`config.mk`:
```
export PLATFORM = asap7
export DESIGN_NAME = hazard_stall_ctrl
export DESIGN_NICKNAME = d
export VERILOG_FILES = /design/src/rtl/hazard_stall_ctrl.sv
export SDC_FILE = /design/constraint.sdc
export NUM_CORES = 1
export LEC_CHECK = 0
export BUFFER_PORTS_ARGS = -buffer_cell BUFx2_ASAP7_75t_R
export CORE_MARGIN = 0.75
export CORE_UTILIZATION = 45
export CORNER = TC
export CTS_BUF_LIST = BUFx16f_ASAP7_75t_R
export DETAILED_ROUTE_END_ITERATION = 10
export PLACE_DENSITY_LB_ADDON = 0.05
export SLEW_MARGIN = 20
export SYNTH_ARGS = -nofsm -noshare
export SYNTH_HDL_FRONTEND = slang
export SYNTH_SLANG_ARGS = --single-unit
```
`constraint.sdc`:
```
# times in ps, capacitances in fF
create_clock -name clk -period 1335 [get_ports clk]
set_input_delay 66.75 -clock clk [delete_from_list [all_inputs] [get_ports clk]]
set_output_delay 66.75 -clock clk [all_outputs]
set_load 1 [all_outputs]
```
`src/rtl/hazard_stall_ctrl.sv`:
```
// Fixed-priority decode stall controller: accepts one hazard channel, stalls for its
// requested length, masks requests for one release cycle, and keeps saturating stall statistics.
module hazard_stall_ctrl #(
    parameter int NUM_SRC = 2,
    parameter int CNT_W   = 2,
    parameter int STAT_W  = 32,
    localparam int SRC_W  = (NUM_SRC > 1) ? $clog2(NUM_SRC) : 1
) (
    input  logic                     clk,
    input  logic                     reset,
    input  logic [NUM_SRC-1:0]       hazard_req,
    input  logic [NUM_SRC*CNT_W-1:0] hazard_len,
    input  logic                     flush,
    input  logic                     stat_clear,
    output logic                     stall,
    output logic [SRC_W-1:0]         stall_src,
    output logic [CNT_W-1:0]         stall_remaining,
    output logic [STAT_W-1:0]        stat_stall_cycles,
    output logic [STAT_W-1:0]        stat_hazard_events
);

    // state     | meaning
    // S_IDLE    | no episode; an eligible request is accepted and stalls this cycle
    // S_STALL   | stalling for a latched channel; requests ignored
    // S_RELEASE | one cycle with stall low and all requests masked
    typedef enum logic [1:0] {
        S_IDLE    = 2'd0,
        S_STALL   = 2'd1,
        S_RELEASE = 2'd2
    } state_t;

    state_t              state_q, state_d;
    logic [CNT_W-1:0]    rem_q, rem_d;
    logic [SRC_W-1:0]    src_q, src_d;
    logic [STAT_W-1:0]   stall_cnt_q, stall_cnt_d;
    logic [STAT_W-1:0]   event_cnt_q, event_cnt_d;

    logic                any_elig;
    logic [SRC_W-1:0]    sel_idx;
    logic [CNT_W-1:0]    sel_len;
    logic                accept;

    // Walk from the highest index down so the lowest eligible index is left selected.
    always_comb begin
        any_elig = 1'b0;
        sel_idx  = '0;
        sel_len  = '0;
        for (int i = NUM_SRC - 1; i >= 0; i--) begin
            if (hazard_req[i] && (hazard_len[i*CNT_W +: CNT_W] != '0)) begin
                any_elig = 1'b1;
                sel_idx  = SRC_W'(i);
                sel_len  = hazard_len[i*CNT_W +: CNT_W];
            end
        end
    end

    assign accept = (state_q == S_IDLE) && !flush && !reset && any_elig;

    // rem_q counts STALL-state cycles still to go including the current one,
    // so the cycles left after the current one is rem_q-1.
    always_comb begin
        stall           = 1'b0;
        stall_src       = '0;
        stall_remaining = '0;
        if (accept) begin
            stall           = 1'b1;
            stall_src       = sel_idx;
            stall_remaining = sel_len - CNT_W'(1);
        end else if ((state_q == S_STALL) && !flush) begin
            stall           = 1'b1;
            stall_src       = src_q;
            stall_remaining = rem_q - CNT_W'(1);
        end
    end

    always_comb begin
        state_d = state_q;
        rem_d   = rem_q;
        src_d   = src_q;
        if (flush) begin
            state_d = S_IDLE;
            rem_d   = '0;
        end else begin
            case (state_q)
                S_IDLE: begin
                    if (accept) begin
                        src_d   = sel_idx;
                        rem_d   = sel_len - CNT_W'(1);
                        state_d = (sel_len > CNT_W'(1)) ? S_STALL : S_RELEASE;
                    end
                end
                S_STALL: begin
                    if (rem_q <= CNT_W'(1)) begin
                        rem_d   = '0;
                        state_d = S_RELEASE;
                    end else begin
                        rem_d = rem_q - CNT_W'(1);
                    end
                end
                S_RELEASE: state_d = S_IDLE;
                default:   state_d = S_IDLE;
            endcase
        end
    end

    always_comb begin
        stall_cnt_d = stall_cnt_q;
        event_cnt_d = event_cnt_q;
        if (stat_clear) begin
            stall_cnt_d = '0;
            event_cnt_d = '0;
        end else begin
            if (stall && (stall_cnt_q != '1)) begin
                stall_cnt_d = stall_cnt_q + STAT_W'(1);
            end
            if (accept && (event_cnt_q != '1)) begin
                event_cnt_d = event_cnt_q + STAT_W'(1);
            end
        end
    end

    always_ff @(posedge clk or posedge reset) begin
        if (reset) begin
            state_q     <= S_IDLE;
            rem_q       <= '0;
            src_q       <= '0;
            stall_cnt_q <= '0;
            event_cnt_q <= '0;
        end else begin
            state_q     <= state_d;
            rem_q       <= rem_d;
            src_q       <= src_d;
            stall_cnt_q <= stall_cnt_d;
            event_cnt_q <= event_cnt_d;
        end
    end

    assign stat_stall_cycles  = stall_cnt_q;
    assign stat_hazard_events = event_cnt_q;

endmodule

```
# Yosys cells after proc, flatten, opt, wreduce, memory -nomap -nowiden
# Index checks and enable logic that the tools add are counted.
[word_totals]
regBits = 69
in_bits = 10
output_inout_bits = 68
word_cells = 60
[op_classes]
add_sub_neg = 4
n_lt_le_gt_ge = 2
n_eq_ne = 5
mux = 24
bitwise_logic = 1
n_reduce_logical = 19
[ops]
columns = ["cell", "n"]
rows = [
  ["32-bit 2-to-1 mux", 4],
  ["32-bit by 1-bit adder with 32-bit output, second input constant", 2],
  ["32-bit != test, second input constant", 2],
  ["2-bit 2-to-1 mux", 11],
  ["1-bit logical AND", 8],
  ["2-bit one-hot mux with 2 select lines", 2],
  ["2-bit nonzero test", 4],
  ["1-bit 2-to-1 mux", 7],
  ["2-bit AND reduction", 2],
  ["2-bit by 1-bit subtractor with 2-bit output, second input constant", 2],
  ["3-bit by 2-bit != test with 1-bit output, second input constant", 1],
  ["3-bit != test, second input constant", 1],
  ["3-bit AND reduction", 1],
  ["3-bit nonzero test", 1],
  ["2-bit by 1-bit == test with 1-bit output, second input constant", 1],
  ["2-bit by 1-bit greater-than comparator with 1-bit output, second input constant", 1],
  ["2-bit by 1-bit <= comparator with 1-bit output, second input constant", 1],
  ["1-bit logical NOT", 2],
  ["2-bit logical NOT", 1],
  ["1-bit NOT", 1],
]

# Logic depth before layout (Yosys ltp)
# Gate-level depths: netlist (run 1).
[logic_depth]
word_depth = 9
depth_mapped = 8

# Worst setup path after synthesis (run 1)
# Ideal clock, no wire load.
[synth_path]
path_type = "input to register"
startpoint = "input reset"
endpoint = "register event_cnt_q[6] (netlist: stat_hazard_events[6])"
arrival_ps = 483.7
required_time_ps = 1316.2
slack_ps = 832.6
path_stages = 7
n_path_buf = 1
cell_sequence = "INVx1 -> OA21x2 -> NAND2x1 -> BUFx2 -> OR4x1 -> XNOR2x2 -> AND2x2"
[synth_via]
elab_chain_len = 5
[synth_rtl]
columns = ["item", "line", "rtl"]
rows = [
  ["start: declaration", "10", "input logic reset,"],
  ["1-bit logical NOT (no source line)", "--", ""],
  ["1-bit logical AND (2 in a row)", "57", "assign accept = (state_q == S_IDLE) && !flush && !reset && any_elig;"],
  ["1-bit logical AND", "116", "if (accept && (event_cnt_q != '1)) begin"],
  ["2-bit nonzero test (no source line)", "--", ""],
  ["end signal: assignment", "134", "event_cnt_q <= event_cnt_d;"],
  ["end: declaration", "36", "logic [STAT_W-1:0] event_cnt_q, event_cnt_d;"],
]
# No other way between the ends.
# A chain may end at the register's enable or synchronous reset.

# Final worst setup path (run 1)
[layout_path]
startpoint = "input reset"
endpoint = "output stall_remaining[1]"
[layout_via]
elab_chain_len = 4
[layout_rtl]
columns = ["item", "line", "rtl"]
rows = [
  ["1-bit logical NOT (no source line)", "--", ""],
  ["1-bit logical AND (2 in a row)", "57", ""],
  ["2-bit 2-to-1 mux", "65", "if (accept) begin"],
  ["end: declaration", "17", "output logic [CNT_W-1:0] stall_remaining,"],
]
# No other way between the ends.

==> reports/results.ini, run 1 <==
[synth]
syn_area_per_cell_um2=0.140
synth-seq-area-share=0.452
synth.top_cell.area_share=0.452
yosysTopAreaCell=DFFASRHQNx1
yosys-top-cells-area=DFFASRHQNx1, INVx1, XNOR2x2
ys_ff_latch=69
synth.distinct_cells=34
ys_warn_count=1
syn-cell-area_um2=57.9
synthCells=412

[global_route]
grt_overflow_total=0
grt_max_degree=71
grt_pass1_wl_mm=1.96
grt_pass1_vias=4170
grt_use_total=0.0924

[sta]
finalHoldViolCount=0
rsz0062_at_grt=false
timing.hold.ws_ps=55.4
period_minus_slack_ps=394
max_freq_mhz=2540
slew_headroom=0.340
finalSetupTns_ps=0
setup_viol_count_final=0
final.period_utilization=0.295
slew_violations=0
tightest_slew_ps=211
finClkSkew_ps=3.61

[floorplanning]
die-height_um=12.8
rows=41
num_io_pins=78
die-area_um2=165
coreArea_um2=125
die_x_um=12.8
start_util=0.463

[final_layout]
finish.utilization=0.571
final_area_um2=71.3
final_nets=569
area_delta_synth_final_pct=23.3
diodes=0
n_fill_cell=704
final_cell_mix=INVx1, BUFx2, DFFASRHQNx1, TIEHIx1, OR3x1
drive_gt1_frac=0.311

[worst_hold_path]
holdPathStages=3
hold_class=primary input to flip-flop
holdPathEnd=rem_q[0]$_DFFE_PP0P_
min-delay-start=flush

[placed_design]
io_buffers=77
dpl_cell_area_um2=68.1
gp_congestion=0.564
hpwlAfterDp_um=874

[setup_path]
timing.rr.start=stat_stall_cycles[2]$_DFFE_PP0P_
worstSetupStartpointType=primary input
required_ps=1268
reg2regPathDepth=6
worstSetupPathType=primary input to output port
endpoint_kind=output port
cp_data_arrival_time_ps=327
reg2reg_to=stat_stall_cycles[10]$_DFFE_PP0P_
reg2reg_slack_ps=960
cp_max_fo=70

[detailed_routing]
final_antenna_net_count=0
drc=0
wl_mm=1.19
dr.pass1.iters=6
drt_iter0_drc=54
vias=4349
wl_per_cell_um=1.85
vias_per_cell=6.75

[clocking]
cts_resized=0
cts_sinks=69
clk_pin_slew_ps=10
cts_setup_buffers=0
clockBufferDepth=2
cts_tree=built
clock_latency_ps=47
holdBufCountCts=0
cts.htree.levels=3
cts_buffers=9
root_buffer=BUFx16f

[power_and_ir_drop]
p_leak_nw=55.9
power_mw=0.118
power-per-cell-area_nw_per_um2=1650
ir_drop_uv=1350

[status]
outcome=finished clean

[flow_run]
cap_violations=0

stage by stage:
stage	setup WS [ps]	std cells
2_1_floorplan	833	480
3_3_place_gp	915	630
3_5_place_dp	911	630
4_1_cts	936	644
5_1_grt	926	644
6_report	941	644
metal layers:
layer / wire length, um / GRT usage / up-vias
M4: 101 / 0.0301 / 55
M1: - / - / 1637
M7: 0 / 0 / -
M5: 35 / 0.0284 / 0
M6: 0 / 0 / 0
M3: 623 / 0.194 / 256
M2: 430 / 0.200 / 2401
cell type report:
cell class              count  area [um2]  area share
repair buffers             79        5.79      0.0812
clock buffers               9        2.89      0.0405
inverters                  76        3.34      0.0468
well taps                  82        2.39      0.0335
flip-flops and latches     69        26.2       0.367
multi-input cells         255        27.5       0.385
tie cells                  69        3.02      0.0423
clock inverters             5       0.292     0.00409
registers in the layout, indices dropped and copies added, names as in the netlist:
| name | cells |
|---|---|
| stat_hazard_events | 32 |
| stat_stall_cycles | 32 |
| rem_q | 2 |
| state_q | 2 |
| src_q | 1 |
synth_stat cells (all sizes together):
library cell / count
AO21: 14
OA211: 13
OR2: 10
OR4: 28
AO32: 6
AOI21: 8
AND3: 29
OA22: 1
AND4: 4
AO31: 1
NOR2: 7
NOR3: 7
BUF: 11
NAND2: 10
OR3: 30
XNOR2: 21
OR5: 6
DFFASRHQN: 69
AND2: 23
AOI211: 3
AO33: 1
AND5: 2
TIEHI: 1
OAI21: 23
INV: 76
OA21: 8
cells by family (layout without fill, tap and decap cells):
logic type | count (synthesis) | count (layout) | synth area share
buffers and inverters | 87 | 169 | 0.0728
AO/OA/AOI/OAI | 78 | 78 | 0.154
AND/OR/NAND/NOR | 156 | 156 | 0.262
flip-flops | 69 | 69 | 0.452
other | 1 | 69 | 0.000756
XOR/XNOR | 21 | 21 | 0.0585
power breakdown:
group | total (mW) | internal [mW] | switching (mW)
sequential | 0.0352 | 0.0345 | 0.000687
clock | 0.0730 | 0.0470 | 0.0260
combinational | 0.00979 | 0.00283 | 0.00691
worst max path at each step:
| stage | from | endpoint | cells after the start |
|---|---|---|---|
| detailed placement | reset | stat_hazard_events[3]$_DFFE_PP0P_ | 8 |
| finish | reset | stall_remaining[1] | 7 |
| global route | reset | stall_remaining[1] | 7 |
| CTS | reset | stall_remaining[1] | 7 |
| global placement | reset | stat_hazard_events[3]$_DFFE_PP0P_ | 8 |
| floorplan | reset | stat_hazard_events[6]$_DFFE_PP0P_ | 7 |
critical path, stage by stage:
cell and delay, ps:
BUFx2 18, INVx2 7, BUFx3 89, OA21x2 52, AND2x2 36, AO32x1 31
BUFx2 19
Note: power is estimated with default switching activity, not from simulation.
==> run 2, diff against run 1 <==
clock period = 405 ps   (was 1335 ps; I/O delays follow)
==> run 2 against run 1 <==
Die area unchanged. Clock power increased to 3.3 times the previous value. First-iteration DRC count grew 76%. Power rose to 3.3 times the previous value. Flip-flop and latch count is the same. Register-to-register slack lost 920 ps. Sequential power increased to 3.3 times the previous value. Critical path type is now flip-flop to flip-flop. Critical endpoint is now stat_stall_cycles[0]$_DFFE_PP0P_. Largest cell class unchanged.
==> reports/results.ini, run 2 (synthesis gave the netlist of run 1 again) <==
[final_layout]
drive_gt1_frac=0.313
area_delta_synth_final_pct=23.7
final-instance-count-excl-fill=648
diodes=0
final_nets=571
final_common_cell=INVx1
n_fill_cell=729
finish.utilization=0.573
final_cell_mix=INVx1, BUFx2, DFFASRHQNx1, TIEHIx1, OR3x1

[status]
outcome=finished clean

[sta]
slew_violations=0
timing.hold.ws_ps=8.31
period_minus_slack_ps=369
rsz0062_at_grt=false
slew_headroom=0.263
finClkSkew_ps=4.39
max_freq_mhz=2710
finalHoldViolCount=0
finalSetupTns_ps=0
tightest_slew_ps=236
final.period_utilization=0.911
setup_viol_count_final=0

[setup_path]
timing.rr.start=stat_stall_cycles[2]$_DFFE_PP0P_
cp_data_arrival_time_ps=397
worstSetupStartpointType=flip-flop
cp_max_fo=18
endpoint_kind=flip-flop
critPathLaunch=stat_stall_cycles[2]$_DFFE_PP0P_
worstSetupPathType=flip-flop to flip-flop
required_ps=433

[clocking]
holdBufCountCts=0
clockBufferDepth=2
cts_setup_buffers=0
cts.htree.levels=3
cts_sinks=69
clk_pin_slew_ps=10
cts_buffers=9
root_buffer=BUFx16f
clock_latency_ps=48
cts_tree=built
cts_resized=0

[detailed_routing]
vias_per_cell=6.74
wl_m2_um=445
drc=0
m3_length_um=626
m4_length_um=83
vias=4365
dr.pass1.iters=4
drt_iter0_drc=95
final_antenna_net_count=0
wl_mm=1.20
wl_per_cell_um=1.84

[placed_design]
hpwlAfterDp_um=882
gp_congestion=0.538
io_buffers=77
placed_cells=632

[power_and_ir_drop]
p_leak_nw=56.2
ir_drop_uv=5760
power-per-cell-area_nw_per_um2=5470

[floorplanning]
die-area_um2=165
num_io_pins=78
die_x_um=12.8
die-height_um=12.8
start_util=0.463
coreArea_um2=125
rows=41

[global_route]
grt_use_total=0.0938
grt_max_degree=70
grt_pass1_vias=4170
grt_overflow_total=0
grt_pass1_wl_mm=2.00

[worst_hold_path]
min-delay-start=flush
hold_class=primary input to flip-flop

[flow_run]
cap_violations=0

[run 2: changes by cell type in the layout (fill, tap and decap cells not counted), sizes merged]
cell  before  now
BUF       88   90
INV       81   83
[run 2: cell type report]
cell class	count	area (um2)	area share
Multi-Input combinational cell	255	27.5	0.384
Sequential cell	69	26.2	0.366
Timing Repair Buffer	81	5.96	0.0833
Inverter	76	3.34	0.0467
Tie cell	69	3.02	0.0422
Clock buffer	9	2.89	0.0403
Tap cell	82	2.39	0.0334
Clock inverter	7	0.350	0.00489
[run 2: path summary, 6_finish.rpt]
kind | end | slack [ps] | cells after the start
max | stat_stall_cycles[0]$_DFFE_PP0P_ | 36 | 6
min | rem_q[0]$_DFFE_PP0P_ | 8 | 3
max reg2reg | stat_stall_cycles[0]$_DFFE_PP0P_ | 36 | 6
min reg2reg | src_q$_DFFE_PP0P_ | 57 | 1
max in group asynchronous | stat_stall_cycles[17]$_DFFE_PP0P_ | 309 | 3
min in group asynchronous | src_q$_DFFE_PP0P_ | 28 | 3
[run 2: per-layer routing]
layer | GRT usage | up-vias | part of all wire
M1 | - | 1642 | -
M2 | 0.207 | 2449 | 0.37
M3 | 0.195 | 219 | 0.52
M4 | 0.0260 | 55 | 0.069
M5 | 0.0310 | 0 | 0.033
M6 | 0 | 0 | 0
M7 | 0 | - | 0
[run 2: power by group]
group	switching, mW	internal [mW]	leakage (nW)
Clock	0.0879	0.155	4.86
Sequential	0.00223	0.114	9.72
Combinational	0.0229	0.00951	41.6
Total	0.113	0.278	56.2
[run 2: metrics by stage]
stage          area [um2]  setup WS [ps]  power (mW)
5_1_grt              71.6           27.3       0.403
3_3_place_gp         68.3           40.5       0.150
6_report             71.6           35.9       0.391
4_1_cts              71.6           36.4       0.394
3_5_place_dp         68.3           37.7       0.150
2_1_floorplan        60.9           55.3       0.143
[run 2: worst max-delay path, cell delays in order (launching register included)]
cell	delay, ps
DFFASRHQNx1	72
OR4x1	59
OR3x1	47
OR4x2	62
NAND2x2	49
XNOR2x2	40
AND2x2	19
==> run 3, diff against run 2 <==
CTS_BUF_LIST = BUFx8_ASAP7_75t_R   (was BUFx16f_ASAP7_75t_R)
RECOVER_POWER = 50   (was default)
==> run 3 against run 2 <==
The flow now finishes with violations (max-slew violations). Worst hold slack got worse by 5.8 ps. Clock skew fell by 1.3 ps. First-iteration DRC count up 3.2%. Register-to-register slack about the same. Clock power decreased by 31%. Critical path type unchanged. Critical endpoint unchanged. Largest cell class unchanged.
==> reports/results.ini, run 3 (synthesis gave the netlist of run 1 again) <==
[global_route]
m3_usage=0.194
grt_max_degree=70
grt_overflow_total=0
grt_pass1_vias=4174
m2_usage=0.208
grt_use_total=0.0938
grt_pass1_wl_mm=2.00
grt_busiest_layer=M2
grtUsagem4=0.0253

[status]
outcome=complete, but fails checks
violations=max-slew violations

[sta]
period_minus_slack_ps=368
slew_headroom=-0.00954
setup_viol_count_final=0
max_freq_mhz=2720
finalSetupTns_ps=0
final.period_utilization=0.909
finClkSkew_ps=3.04
slew_violations=22
tightest_slew_ps=323
rsz0062_at_grt=false
finalHoldViolCount=0

[floorplanning]
coreArea_um2=125
num_io_pins=78
die-area_um2=165
die-height_um=12.8
die_x_um=12.8
start_util=0.463
rows=41

[clocking]
cts_setup_buffers=0
cts_tree=built
cts_sinks=69
cts.htree.levels=3
root_buffer=BUFx8
cts_buffers=9
clock_latency_ps=53
clk_pin_slew_ps=15
clockBufferDepth=2

[detailed_routing]
drc=0
wl_mm=1.21
wl_per_cell_um=1.86
m4_length_um=84
dr.pass1.iters=3
final_antenna_net_count=0
m3_length_um=631
drt_iter0_drc=98
vias=4426
wl_m2_um=450
vias_per_cell=6.82

[power_and_ir_drop]
ir_drop_uv=2710
power-per-cell-area_nw_per_um2=4460
power_mw=0.315
p_leak_nw=54.1

[final_layout]
final_cell_mix=INVx1, BUFx2, DFFASRHQNx1, TIEHIx1, OR3x1
area_delta_synth_final_pct=21.9
diodes=0
final-instance-count-excl-fill=649
final_area_um2=70.5
n_fill_cell=746
drive_gt1_frac=0.312
final_common_cell=INVx1
final_nets=572

[setup_path]
reg2regPathDepth=6
required_ps=440
cp_data_arrival_time_ps=404
endpoint_kind=flip-flop
worstSetupPathType=flip-flop to flip-flop
worstSetupStartpointType=flip-flop
cp_max_fo=18

[placed_design]
placed_cells=632
io_buffers=77
gp_congestion=0.538
dpl_cell_area_um2=68.3
hpwlAfterDp_um=882

[flow_run]
cap_violations=0

[worst_hold_path]
hold_class=primary input to flip-flop
holdPathStages=2

run 3: through the flow:
stage / hold WS (ps) / util / worst slack [ps]
global placement: 56.8 / 0.547 / 40.5
finish: 2.55 / 0.564 / 36.9
CTS: 3.20 / 0.565 / 38.3
floorplan: 35.8 / - / 55.3
detailed placement: 56.5 / 0.547 / 37.7
global route: 2.70 / 0.564 / 27.3
run 3: worst paths after layout:
kind                                                       start                                 to  slack (ps)
worst max-delay path            stat_stall_cycles[2]$_DFFE_PP0P_   stat_stall_cycles[0]$_DFFE_PP0P_          37
worst min-delay path                                  stat_clear  stat_stall_cycles[31]$_DFFE_PP0P_           3
worst max register to register  stat_stall_cycles[2]$_DFFE_PP0P_   stat_stall_cycles[0]$_DFFE_PP0P_          37
worst min register to register                 src_q$_DFFE_PP0P_                  src_q$_DFFE_PP0P_          57
max in group asynchronous                                  reset  stat_stall_cycles[21]$_DFFE_PP0P_         276
min in group asynchronous                                  reset                  src_q$_DFFE_PP0P_          57
run 3: routing by layer:
layer | part of all wire | up-vias
M5 | 0.032 | 0
M6 | 0 | 0
M3 | 0.52 | 226
M2 | 0.37 | 2498
M7 | 0 | -
M4 | 0.070 | 58
M1 | - | 1644
run 3: area by class of cell:
class,count,area [um2],area share
tap,82,2.39,0.0339
multi-input combinational,255,27.5,0.389
timing repair buffer,82,6.02,0.0854
sequential,69,26.2,0.371
inverter,76,3.32,0.0471
clock buffer,11,1.92,0.0273
tie,69,3.02,0.0428
clock inverter,5,0.233,0.00331
run 3: what timing repair did:
action	4_1_cts	5_1_grt
hold endpoints to repair	1	0
hold buffers	1	0
gates resized for setup	0	0
setup endpoints to repair	0	0
run 3: where the power goes:
part	total, mW	switching [mW]	leakage, nW	internal, mW
Combinational	0.0326	0.0230	41.6	0.00956
Sequential	0.115	0.00222	9.72	0.113
Clock	0.167	0.0731	2.78	0.0940
run 3: critical path, stage by stage, from the launching register on:
cell and delay, ps:
DFFASRHQNx1 73, OR4x1 59, OR3x1 46, OR4x2 62, NAND2x2 49, XNOR2x2 40
AND2x2 19
